**src/rtl/fp16_pkg.sv**
```systemverilog
// Shared definitions for the half-precision adder datapath:
// field widths, alignment FSM states and operand field extractors.
package fp16_pkg;

   localparam int LARG_EXP   = 5;
   localparam int LARG_MANT  = 10;
   localparam int LARG_FP    = 1 + LARG_EXP + LARG_MANT;
   localparam int MAX_DESLOC = 12;
   localparam int LARG_CONT  = $clog2(MAX_DESLOC + 1);

   typedef enum logic [1:0] {
      IDLE,
      COMPARA,
      DESLOCA,
      PRONTO
   } estado_t;

   function automatic logic sinal_de(input logic [LARG_FP-1:0] op);
      return op[LARG_FP-1];
   endfunction

   function automatic logic [LARG_EXP-1:0] expoente_de(input logic [LARG_FP-1:0] op);
      return op[LARG_FP-2 -: LARG_EXP];
   endfunction

   function automatic logic [LARG_MANT-1:0] fracao_de(input logic [LARG_FP-1:0] op);
      return op[LARG_MANT-1:0];
   endfunction

endpackage

```
**src/rtl/compara_expoente.sv**
```systemverilog
// Combinational front end of the alignment stage: picks the larger-exponent
// operand, restores hidden bits and computes the capped shift count.
module compara_expoente
   import fp16_pkg::*;
(
   input  logic [LARG_FP-1:0]    op_a,
   input  logic [LARG_FP-1:0]    op_b,
   output logic                  troca,
   output logic                  sinal_maior,
   output logic                  sinal_menor,
   output logic [LARG_EXP-1:0]   exp_maior,
   output logic [LARG_MANT+1:0]  mant_maior,
   output logic [LARG_MANT+1:0]  mant_menor,
   output logic [LARG_CONT-1:0]  cont
);

   logic [LARG_FP-1:0]  maior;
   logic [LARG_FP-1:0]  menor;
   logic [LARG_EXP-1:0] exp_menor;
   logic [LARG_EXP-1:0] diff;

   // NOTE: every output is assigned on every path, so no latches are inferred.
   always_comb begin
      troca       = expoente_de(op_b) > expoente_de(op_a);
      maior       = troca ? op_b : op_a;
      menor       = troca ? op_a : op_b;
      sinal_maior = sinal_de(maior);
      sinal_menor = sinal_de(menor);
      exp_maior   = expoente_de(maior);
      exp_menor   = expoente_de(menor);
      diff        = exp_maior - exp_menor;
      if (diff > LARG_EXP'(MAX_DESLOC))
         cont = LARG_CONT'(MAX_DESLOC);
      else
         cont = diff[LARG_CONT-1:0];
      // Hidden bit is 0 for subnormals (exponent field zero).
      mant_maior  = {1'b0, exp_maior != '0, fracao_de(maior)};
      mant_menor  = {1'b0, exp_menor != '0, fracao_de(menor)};
   end

endmodule

```
**src/rtl/alinha_mantissa.sv**
```systemverilog
// Pre-add alignment stage: latches two fp16 operands, then shifts the smaller
// mantissa right one bit per clock until it lines up with the larger one.
module alinha_mantissa
   import fp16_pkg::*;
(
   input  logic                  clock,
   input  logic                  reset_n,
   input  logic                  inicio,
   input  logic [LARG_FP-1:0]    operando_A,
   input  logic [LARG_FP-1:0]    operando_B,
   output logic                  ocupado,
   output logic                  pronto,
   output logic                  troca,
   output logic                  sinal_Maior,
   output logic                  sinal_Menor,
   output logic [LARG_EXP-1:0]   expoente_Maior,
   output logic [LARG_MANT+1:0]  mantissa_Maior,
   output logic [LARG_MANT+1:0]  mantissa_Menor,
   output logic                  sticky
);

   estado_t               estado;
   logic [LARG_FP-1:0]    reg_a;
   logic [LARG_FP-1:0]    reg_b;
   logic [LARG_CONT-1:0]  cont;

   logic                  c_troca;
   logic                  c_sinal_maior;
   logic                  c_sinal_menor;
   logic [LARG_EXP-1:0]   c_exp_maior;
   logic [LARG_MANT+1:0]  c_mant_maior;
   logic [LARG_MANT+1:0]  c_mant_menor;
   logic [LARG_CONT-1:0]  c_cont;

   compara_expoente u_compara (
      .op_a        (reg_a),
      .op_b        (reg_b),
      .troca       (c_troca),
      .sinal_maior (c_sinal_maior),
      .sinal_menor (c_sinal_menor),
      .exp_maior   (c_exp_maior),
      .mant_maior  (c_mant_maior),
      .mant_menor  (c_mant_menor),
      .cont        (c_cont)
   );

   // NOTE: state and outputs update with non-blocking assignments so every
   // register samples its pre-edge value, independent of statement order.
   always_ff @(posedge clock) begin
      if (!reset_n) begin
         estado         <= IDLE;
         reg_a          <= '0;
         reg_b          <= '0;
         cont           <= '0;
         ocupado        <= 1'b0;
         pronto         <= 1'b0;
         troca          <= 1'b0;
         sinal_Maior    <= 1'b0;
         sinal_Menor    <= 1'b0;
         expoente_Maior <= '0;
         mantissa_Maior <= '0;
         mantissa_Menor <= '0;
         sticky         <= 1'b0;
      end else begin
         pronto <= 1'b0;
         unique case (estado)
            IDLE: begin
               // The cycle showing pronto is the tail of the last operation.
               if (inicio && !pronto) begin
                  reg_a   <= operando_A;
                  reg_b   <= operando_B;
                  ocupado <= 1'b1;
                  estado  <= COMPARA;
               end
            end
            COMPARA: begin
               troca          <= c_troca;
               sinal_Maior    <= c_sinal_maior;
               sinal_Menor    <= c_sinal_menor;
               expoente_Maior <= c_exp_maior;
               mantissa_Maior <= c_mant_maior;
               mantissa_Menor <= c_mant_menor;
               sticky         <= 1'b0;
               cont           <= c_cont;
               estado         <= (c_cont != '0) ? DESLOCA : PRONTO;
            end
            DESLOCA: begin
               mantissa_Menor <= mantissa_Menor >> 1;
               sticky         <= sticky | mantissa_Menor[0];
               cont           <= cont - 1'b1;
               if (cont == LARG_CONT'(1))
                  estado <= PRONTO;
            end
            PRONTO: begin
               pronto  <= 1'b1;
               ocupado <= 1'b0;
               estado  <= IDLE;
            end
            default: estado <= IDLE;
         endcase
      end
   end

endmodule

```
**config.mk**
```make
export PLATFORM = asap7
export DESIGN_NAME = alinha_mantissa
export DESIGN_NICKNAME = d
export VERILOG_FILES = /design/src/rtl/fp16_pkg.sv /design/src/rtl/compara_expoente.sv /design/src/rtl/alinha_mantissa.sv
export SDC_FILE = /design/constraint.sdc
export NUM_CORES = 1
export LEC_CHECK = 0
export BUFFER_PORTS_ARGS = -buffer_cell BUFx2_ASAP7_75t_R
export CORE_AREA = 0.8 0.8 13.6 13.8
export CORNER = WC
export CTS_BUF_LIST = BUFx4_ASAP7_75t_R
export DETAILED_ROUTE_END_ITERATION = 12
export DIE_AREA = 0 0 14.4 14.6
export GPL_TIMING_DRIVEN = 0
export RECOVER_POWER = 25
export SLEW_MARGIN = 20
export SYNTH_ARGS = -nofsm -noshare
export SYNTH_HDL_FRONTEND = slang
export SYNTH_SLANG_ARGS = --single-unit
```
**constraint.sdc**
```tcl
# times in ps, capacitances in fF
create_clock -name clock -period 1590 [get_ports clock]
set_clock_uncertainty 5 [all_clocks]
set_input_delay 477 -clock clock [delete_from_list [all_inputs] [get_ports clock]]
set_output_delay 477 -clock clock [all_outputs]
set_load 2 [all_outputs]
```
==> results of run 1 <==
==> layout make-up <==
class                           count  area, um^2
Timing Repair Buffer               66        4.81
Sequential cell                    71        20.7
Inverter                           60        2.70
Clock inverter                      4       0.292
Tie cell                            2      0.0875
Fill cell                         851        92.6
Buffer                             86        6.69
Tap cell                           96        2.80
Clock buffer                       11        1.12
Multi-Input combinational cell    299        33.4
==> cell usage after synthesis, types with 3 or more instances <==
cell / count
OA21x2_ASAP7_75t_R: 9
AOI211x1_ASAP7_75t_R: 25
OR4x1_ASAP7_75t_R: 3
NOR2x1_ASAP7_75t_R: 15
BUFx3_ASAP7_75t_R: 15
OAI21x1_ASAP7_75t_R: 12
DFFHQNx1_ASAP7_75t_R: 71
OR3x1_ASAP7_75t_R: 11
AND3x1_ASAP7_75t_R: 10
AOI21x1_ASAP7_75t_R: 3
XNOR2x2_ASAP7_75t_R: 9
AO21x1_ASAP7_75t_R: 24
NAND2x1_ASAP7_75t_R: 48
BUFx6f_ASAP7_75t_R: 4
OR2x2_ASAP7_75t_R: 24
BUFx2_ASAP7_75t_R: 66
OA211x2_ASAP7_75t_R: 67
AND2x2_ASAP7_75t_R: 11
AND4x1_ASAP7_75t_R: 4
INVx1_ASAP7_75t_R: 57
==> critical path: cells and delay by family <==
kind                   cells  cell delay, ps
AO/OA/AOI/OAI              1              42
AND/OR/NAND/NOR            2              94
buffers and inverters      5             188
==> sequential cells by signal, indices dropped and copies added (netlist names) <==
name and count:
sinal_Menor 1, mantissa_Menor 11, mantissa_Maior 11, reg_b 16, sinal_Maior 1, ocupado 1
estado 2, troca 1, reg_a 16, sticky 1, pronto 1, expoente_Maior 5
cont 4
==> through the flow <==
step	power [mW]	worst slack, ps	hold WS, ps	std cells
2_1_floorplan	0.130	813	77.5	518
3_3_place_gp	0.144	755	80.7	680
3_5_place_dp	0.144	755	79.7	680
4_1_cts	0.169	852	81.2	695
5_1_grt	0.174	843	82.8	695
6_report	0.167	851	79.9	695
==> where the power goes <==
group          internal (mW)  total, mW  switching (mW)
clock                 0.0105     0.0250          0.0145
combinational         0.0414     0.0828          0.0407
sequential            0.0532     0.0595         0.00607
==> cells by family (layout without fill, tap and decap cells) <==
family | count (synthesis) | after routing | synth area share, %
XOR/XNOR | 11 | 11 | 2.82
flip-flops | 71 | 71 | 32.5
buffers and inverters | 146 | 227 | 15.0
AND/OR/NAND/NOR | 131 | 131 | 18.6
AO/OA/AOI/OAI | 157 | 157 | 31.0
other | 1 | 2 | 0.0687
==> layout by cell type (no fill, tap or decap), types with 6 or more instances in the layout <==
cell                  Yosys  layout
OR2x2_ASAP7_75t_R        24      24
XNOR2x2_ASAP7_75t_R       9       9
OA211x2_ASAP7_75t_R      67      67
AND2x2_ASAP7_75t_R       11      11
AND3x1_ASAP7_75t_R       10      10
OA21x2_ASAP7_75t_R        9       9
OAI21x1_ASAP7_75t_R      12      12
NOR2x1_ASAP7_75t_R       15      15
AO21x1_ASAP7_75t_R       24      24
INVx1_ASAP7_75t_R        57      57
AOI211x1_ASAP7_75t_R     25      25
BUFx2_ASAP7_75t_R        66     141
DFFHQNx1_ASAP7_75t_R     71      71
OR3x1_ASAP7_75t_R        11      11
NAND2x1_ASAP7_75t_R      48      48
BUFx3_ASAP7_75t_R        15       6
BUFx4_ASAP7_75t_R         0      11
==> metal layers <==
metal / part of all wire [%] / vias up / GRT usage (%) / wire, um
M1: - / 1868 / - / -
M2: 44 / 2496 / 19.7 / 609
M3: 45 / 231 / 15.5 / 627
M4: 6.6 / 57 / 1.71 / 92
M5: 3.9 / 0 / 2.99 / 54
M6: 0 / 0 / 0 / 0
M7: 0 / - / 0 / 0
==> path summary, 6_finish.rpt <==
path / from / endpoint / slack (ps) / cells after the start
worst max-delay path: inicio / reg_b[15] / 851 / 8
worst min-delay path: mantissa_Maior[0] / mantissa_Maior[0] / 80 / 1
worst max register to register: reg_a[14] / mantissa_Menor[7] / 990 / 10
worst min register to register: mantissa_Maior[0] / mantissa_Maior[0] / 80 / 1
==> qor.csv, run 1 <==
stage,metric,value,unit
run_status,status,"complete, no violations",
yosys,synthesis.area_per_instance,0.123,um^2
timing,setup_viol,0,
final_layout,areaGrowthSynthToFinish,14.0,%
drt,postRouteWirelength,1380,um
final_layout,final_cell_area,72.6,um^2
timing,setup_repair_after_global_routing_missed_its_margin,false,
yosys,postSynth.asyncResetShare,0,%
cts,sink_count_of_the_clock_tree,71,
global_route,grt_usage,8.18,%
die,top_level_ports,70,
placed_design,post_dp_cell_area,71.3,um^2
final_layout,antenna_cells_inserted,0,
drt,route.detailed.drc,0,
die,die_y,14.6,um
die,floorplan.initialDensity,38.5,%
timing,max_freq,1.35,GHz
yosys,dominant_cell_type_by_area_after_synthesis,DFFHQNx1_ASAP7_75t_R,
worst_setup_path,worst_setup_path_end_kind,flop,
worst_setup_path,worst-setup-path-type,in2reg,
run,drv_cap,0,
die,die_width,14.4,um
worst_setup_path,cp_slowest_cell,BUFx2_ASAP7_75t_R,
cts,htree_levels,3,
placed_design,place.port_buffers,66,
cts,clk_pin_slew_worst_paths,35,ps
worst_setup_path,critical_path_required,1656,ps
global_route,largest_net_degree_at_the_start_of_global_routing,12,
placed_design,dp_hpwl,1050,um
timing,max_slew_margin,48.4,%
cts,post_cts_resize_count,0,
drt,post_drt_wl_per_cell,1.99,um
power,max-vdd-ir-drop,471,uV
timing,report.final.hold_viol_count,0,
timing,worst_pin_slew,165,ps
yosys,syn-instance-count,517,
timing,period_share,46.4,%
worst_setup_path,cp_cell_sequence,"BUFx2, INVx1, OR4x1, BUFx2, BUFx2, NAND2x1, OA211x2, BUFx2",
worst_setup_path,worstSetupStartpointType,input pin,
drt,first_iter_violations,101,
drt,dr.pass1.iters,4,
timing,drv_slew,0,
cts,post-cts-setup-buffers,0,
drt,final_antenna_violating_net_count,0,
cts,cts_made_buffers,9,
drt,dr_total_vias,4652,
worst_setup_path,critical_path.max_stage_delay,71,ps
worst_setup_path,crit_top_cell,BUFx2_ASAP7_75t_R,
yosys,synth_area_leaders,"DFFHQNx1_ASAP7_75t_R (33%), OA211x2_ASAP7_75t_R (12%), BUFx2_ASAP7_75t_R (7.6%)",
yosys,yosys_warnings,1,
cts,ctsHoldBuffers,0,
placed_design,globalplace.congestion,0.584,
die,floorplan.die_area,210,um^2
global_route,first_global_vias,4373,
worst_setup_path,cp_max_fo,10,
yosys,synth.lib_cells_used.distinct,42,
cts,clk_latency,92,ps
die,placement_rows,48,
yosys,synth.top_cell.area_share,32.5,%
die,core_area,165,um^2
power,power_density,2300,nW/um^2
timing,setup-tns-final,0,ps
global_route,global_route_total_overflow,0,
yosys,ys_seq_elements,71,
cts,tritoncts_clock_tree,built,
min_path,worstHoldPathType,reg2reg,
final_layout,num-nets-final,630,
cts,cts-root-buf,BUFx4_ASAP7_75t_R,
cts,max-clock-path-buffers,2,
timing,final_period_minus_worst_setup_slack,739,ps
final_layout,drive_gt1_share,50.4,%
yosys,ys_seq_area_share,32.5,%
final_layout,layout.core_utilization,44.0,%
power,p_leak,878,nW
yosys,ys_dominant_reg_cell,DFFHQNx1_ASAP7_75t_R,
yosys,synthesis.area,63.7,um^2
worst_setup_path,worst_ep_arrival_time,805,ps
global_route,global_route_wire_length_before_repair,2160,um
drt,via_per_instance_ratio,6.69,
No activity file was read; power rests on OpenSTA's default activity.
==> inputs of run 2 (changes only) <==
Clock period 1590 ps to 670 ps, I/O delays scaled along.
==> qor.csv, run 2 (same netlist as run 1, synthesis figures left out) <==
stage,metric,value,unit,change
power,p_leak,884,nW,+0.68%
final_layout,final_cell_area,72.7,um^2,+0.12%
run,drv_cap,0,,unchanged
die,die_width,14.4,um,unchanged
timing,setup_viol,0,,unchanged
min_path,hold_path.startpoint,mantissa_Maior[0],,
worst_setup_path,worst-r2r-setup-slack,92,ps,-898 ps
cts,cts-root-buf,BUFx4_ASAP7_75t_R,,
cts,post-cts-setup-buffers,0,,unchanged
drt,first_iter_violations,106,,+5.0%
drt,via_per_instance_ratio,6.72,,+0.34%
min_path,worstHoldPathType,reg2reg,,
cts,post_cts_resize_count,0,,unchanged
drt,post_drt_wl_per_cell,1.99,um,unchanged
timing,setup-tns-final,0,ps,unchanged
drt,dr.pass1.iters,4,,unchanged
drt,postRouteWirelength,1380,um,unchanged
power,power_density,5460,nW/um^2,+140%
timing,final_period_minus_worst_setup_slack,578,ps,
min_path,hold_path_stages,1,,unchanged
timing,max_slew_margin,48.4,%,about the same
worst_setup_path,worstSetupStartpointType,flop,,
worst_setup_path,worst-setup-path-type,reg2reg,,
global_route,largest_net_degree_at_the_start_of_global_routing,12,,unchanged
min_path,min_delay_worst_endpoint,mantissa_Maior[0],,
final_layout,drive_gt1_share,50.4,%,unchanged
drt,final_antenna_violating_net_count,0,,unchanged
worst_setup_path,r2r_depth,8,,-2
cts,clk_latency,92,ps,about the same
worst_setup_path,worst_setup_path_end_kind,flop,,
die,floorplan.initialDensity,38.5,%,unchanged
timing,report.final.hold_viol_count,0,,unchanged
drt,route.detailed.drc,0,,unchanged
placed_design,place.port_buffers,66,,unchanged
global_route,grt_usage,8.18,%,unchanged
placed_design,post_dp_cell_area,71.3,um^2,unchanged
timing,max_freq,1.73,GHz,
cts,max-clock-path-buffers,2,,unchanged
worst_setup_path,cp_max_fo,7,,-3
die,die_y,14.6,um,unchanged
global_route,first_global_vias,4373,,unchanged
timing,drv_slew,0,,unchanged
timing,setup_repair_after_global_routing_missed_its_margin,false,,
cts,clk_pin_slew_worst_paths,35,ps,about the same
die,placement_rows,48,,unchanged
global_route,global_route_wire_length_before_repair,2160,um,unchanged
cts,sink_count_of_the_clock_tree,71,,unchanged
run_status,status,"complete, no violations",,
timing,period_share,86.3,%,
placed_design,globalplace.congestion,0.584,,unchanged
timing,worst_pin_slew,165,ps,+0.0494 ps
worst_setup_path,critical_path_required,737,ps,-919 ps
global_route,global_route_total_overflow,0,,unchanged
final_layout,most_common_library_cell_in_the_layout_ignoring_fill_and_taps,BUFx2_ASAP7_75t_R,,
final_layout,areaGrowthSynthToFinish,14.2,%,
power,max-vdd-ir-drop,1120,uV,+140%
worst_setup_path,worst_r2r_startpoint,reg_a[14],,
final_layout,reg.largest.list,"reg_a (16), reg_b (16)",,
cts,tritoncts_clock_tree,built,,
worst_setup_path,worst_ep_arrival_time,645,ps,-160 ps
final_layout,final_cell_mix,"BUFx2_ASAP7_75t_R (133), DFFHQNx1_ASAP7_75t_R (71), OA211x2_ASAP7_75t_R (67)",,
die,floorplan.die_area,210,um^2,unchanged
final_layout,antenna_cells_inserted,0,,unchanged
cts,cts_made_buffers,9,,unchanged
cts,htree_levels,3,,unchanged
placed_design,dp_hpwl,1050,um,unchanged
die,core_area,165,um^2,unchanged
worst_setup_path,regToRegEndpoint,cont[1],,
die,top_level_ports,70,,unchanged
final_layout,num-nets-final,630,,unchanged
drt,dr_total_vias,4668,,+0.34%
cts,ctsHoldBuffers,0,,unchanged
==> run 2: how the worst max path moves through the flow <==
stage / startpoint / endpoint / slack [ps] / depth (start not counted)
final: reg_a[14] / cont[1] / 92 / 8
after global routing: reg_a[14] / cont[1] / 71 / 8
after detailed placement: reg_a[14] / cont[1] / 96 / 8
after CTS: reg_a[14] / cont[1] / 93 / 8
after global placement: reg_a[14] / cont[1] / 96 / 8
after floorplan: reg_a[14] / cont[1] / 138 / 8
==> run 2: worst max-delay path: stages, from the launching register on <==
cell                  delay, ps
DFFHQNx1_ASAP7_75t_R        123
XOR2x1_ASAP7_75t_R           55
AO211x2_ASAP7_75t_R          48
AOI221x1_ASAP7_75t_R         49
OR4x1_ASAP7_75t_R            93
AO31x2_ASAP7_75t_R           45
OR4x1_ASAP7_75t_R            68
AOI221x1_ASAP7_75t_R         33
AO22x2_ASAP7_75t_R           39
==> run 2: through the flow <==
step / cells / power, mW / util, % / hold WS, ps / worst slack [ps]
finish: 695 / 0.397 / 44.0 / 79.9 / 91.7
global route: 695 / 0.413 / 44.0 / 82.8 / 70.6
CTS: 695 / 0.399 / 44.0 / 81.2 / 93.5
detailed placement: 680 / 0.341 / 43.2 / 79.7 / 96.1
global placement: 680 / 0.340 / 43.2 / 80.7 / 96.0
floorplan: 518 / 0.308 / - / 77.5 / 138
==> run 2: area by class of cell <==
cell class                 instances  area (um^2)
fill                             852         92.5
multi-input combinational        299         33.4
sequential                        71         20.7
buffer                            86         6.78
timing repair buffer              66         4.81
tap                               96         2.80
inverter                          60         2.70
clock buffer                      11         1.12
clock inverter                     4        0.292
tie                                2       0.0875
==> run 2: per-layer routing <==
layer | track usage (%) | wire (um) | vias to the layer above
M7 | 0 | 0 | -
M6 | 0 | 0 | 0
M5 | 2.99 | 53 | 0
M4 | 1.71 | 91 | 57
M3 | 15.5 | 630 | 229
M2 | 19.7 | 609 | 2514
M1 | - | - | 1868
==> run 2: where the power goes <==
part | leakage (nW) | switching, mW | total (mW) | internal, mW
registers | 195 | 0.0144 | 0.141 | 0.126
logic | 667 | 0.0966 | 0.197 | 0.0994
clock network | 22.4 | 0.0343 | 0.0592 | 0.0249
==> inputs of run 3 (changes only) <==
Settings changed: CORE_AREA 0.8 0.8 13.6 13.8 to 0.8 0.8 11.8 12, DIE_AREA 0 0 14.4 14.6 to 0 0 12.6 12.8, PLACE_DENSITY set to 0.79.
==> qor.csv, run 3 (same netlist as run 1, synthesis figures left out) <==
stage,metric,value,unit,change
placed_design,globalplace.congestion,0.565,,-3.3%
timing,final_period_minus_worst_setup_slack,574,ps,-4.31 ps
worst_setup_path,timing.critical_path.max_delay_family,compound AO/OA/AOI/OAI gates,,
worst_setup_path,worst_ep_arrival_time,642,ps,-3 ps
timing,setup-tns-final,0,ps,unchanged
cts,post-cts-setup-buffers,0,,unchanged
timing,setup_viol,0,,unchanged
die,floorplan.die_area,161,um^2,-23%
timing,worst_pin_slew,170,ps,+4.84 ps
drt,route.detailed.drc,0,,unchanged
drt,dr_total_vias,4734,,+1.4%
power,clock_power_share,14.9,%,about the same
cts,clk_latency,93,ps,about the same
timing,period_share,85.7,%,-0.64 points
power,p_int,250,uW,about the same
timing,report.final.hold_viol_count,0,,unchanged
die,floorplan.initialDensity,52.5,%,+14 points
drt,post_drt_wl_per_cell,1.87,um,-6.0%
power,power_density,5470,nW/um^2,+0.19%
timing,max_slew_margin,46.9,%,-1.5 points
global_route,global_route_total_overflow,0,,unchanged
global_route,first_global_vias,4329,,-1.0%
cts,tritoncts_clock_tree,built,,
drt,dr.pass1.iters,4,,unchanged
worst_setup_path,critical_path.max_stage_delay,121,ps,-2 ps
power,p_sw_share,36.4,%,-0.21 points
cts,clk_pin_slew_worst_paths,33,ps,-3 ps
global_route,largest_net_degree_at_the_start_of_global_routing,12,,unchanged
power,p_sw,144,uW,-0.95%
cts,cts_made_buffers,9,,unchanged
die,die_y,12.8,um,-12%
final_layout,most_common_library_cell_in_the_layout_ignoring_fill_and_taps,BUFx2_ASAP7_75t_R,,
min_path,worstHoldPathType,reg2reg,,
cts,post_cts_resize_count,0,,unchanged
drt,postRouteWirelength,1280,um,-7.9%
timing,fin_hold_ws,79.7,ps,-0.205 ps
cts,sink_count_of_the_clock_tree,71,,unchanged
cts,max-clock-path-buffers,2,,unchanged
worst_setup_path,cp_slowest_cell,DFFHQNx1_ASAP7_75t_R,,
global_route,grt_usage,9.66,%,+1.5 points
final_layout,drive_gt1_share,50.4,%,unchanged
timing,max_freq,1.74,GHz,+0.75%
die,placement_rows,41,,-15%
timing,setup_repair_after_global_routing_missed_its_margin,false,,
power,max-vdd-ir-drop,3290,uV,+200%
drt,first_iter_violations,70,,-34%
worst_setup_path,critical_path_buf_inv_count,0,,unchanged
timing,drv_slew,0,,unchanged
worst_setup_path,worst_setup_path_end_kind,flop,,
power,combPwrFrac,49.4,%,-0.2 points
cts,cts-root-buf,BUFx4_ASAP7_75t_R,,
final_layout,final_cell_mix,"BUFx2_ASAP7_75t_R (133), DFFHQNx1_ASAP7_75t_R (71), OA211x2_ASAP7_75t_R (67)",,
power,p_leak,884,nW,unchanged
worst_setup_path,worstSetupStartpointType,flop,,
final_layout,antenna_cells_inserted,0,,unchanged
cts,htree_levels,3,,unchanged
cts,ctsHoldBuffers,0,,unchanged
run_status,status,"complete, no violations",,
drt,final_antenna_violating_net_count,0,,unchanged
die,top_level_ports,70,,unchanged
placed_design,dp_hpwl,993,um,-5.9%
die,core_area,121,um^2,-27%
run,drv_cap,0,,unchanged
drt,via_per_instance_ratio,6.95,,+3.5%
final_layout,num-nets-final,630,,unchanged
worst_setup_path,critical_path_required,738,ps,about the same
placed_design,place.port_buffers,66,,unchanged
die,die_width,12.6,um,-13%
worst_setup_path,worst-setup-path-type,reg2reg,,
final_layout,areaGrowthSynthToFinish,13.5,%,
global_route,global_route_wire_length_before_repair,2030,um,-5.8%
worst_setup_path,cp_max_fo,7,,unchanged
worst_setup_path,cp_cell_sequence,"XOR2x1, AO211x2, AOI221x1, OR4x1, AO31x2, OR4x1, AOI221x1, AO22x2",,
power,pwr-share-seq,35.7,%,+0.2 points
final_layout,reg.largest.list,"reg_a (16), reg_b (16)",,
-- run 3: changes by cell type in the layout (fill, tap and decap cells not counted) --
cell               change
INVx3_ASAP7_75t_R      -2
INVx2_ASAP7_75t_R      +1
INVx4_ASAP7_75t_R      +1
-- run 3: final timing paths --
check	startpoint	end	slack [ps]	cells after the start
setup / recovery	reg_a[14]	cont[1]	96	8
setup reg to reg	reg_a[14]	cont[1]	96	8
hold / removal	mantissa_Maior[6]	mantissa_Maior[6]	80	1
hold reg to reg	mantissa_Maior[6]	mantissa_Maior[6]	80	1
-- run 3: through the flow --
step	instances	utilization (%)	total power, mW	instance area (um^2)	setup slack (ps)
2_1_floorplan	518	-	0.308	63.7	138
5_1_grt	681	59.6	0.409	72.3	74.7
6_report	681	59.6	0.395	72.3	96.0
4_1_cts	681	59.6	0.395	72.3	98.1
3_3_place_gp	666	58.4	0.337	70.9	103
3_5_place_dp	666	58.4	0.339	70.9	101
-- run 3: area by class of cell --
type	count	area (um^2)
Fill cell	662	49.1
Buffer	86	6.78
Inverter	60	2.70
Clock buffer	11	1.12
Timing Repair Buffer	66	4.81
Multi-Input combinational cell	299	33.4
Tap cell	82	2.39
Sequential cell	71	20.7
Tie cell	2	0.0875
Clock inverter	4	0.292
-- run 3: power by group through the flow --
| stage | clock network (mW) | logic, mW | registers, mW |
|---|---|---|---|
| 2_1_floorplan | 0 | 0.166 | 0.142 |
| 4_1_cts | 0.0595 | 0.195 | 0.141 |
| 3_3_place_gp | 0 | 0.192 | 0.145 |
| 6_report | 0.0590 | 0.195 | 0.141 |
| 5_1_grt | 0.0626 | 0.204 | 0.142 |
| 3_5_place_dp | 0 | 0.194 | 0.145 |
-- run 3: routing by layer --
layer	global-route usage [%]	up-vias	routed length, um
M1	-	1868	-
M2	22.8	2546	520
M3	18.8	268	604
M4	2.43	52	111
M5	3.13	0	38
M6	0	0	0
M7	0	-	0
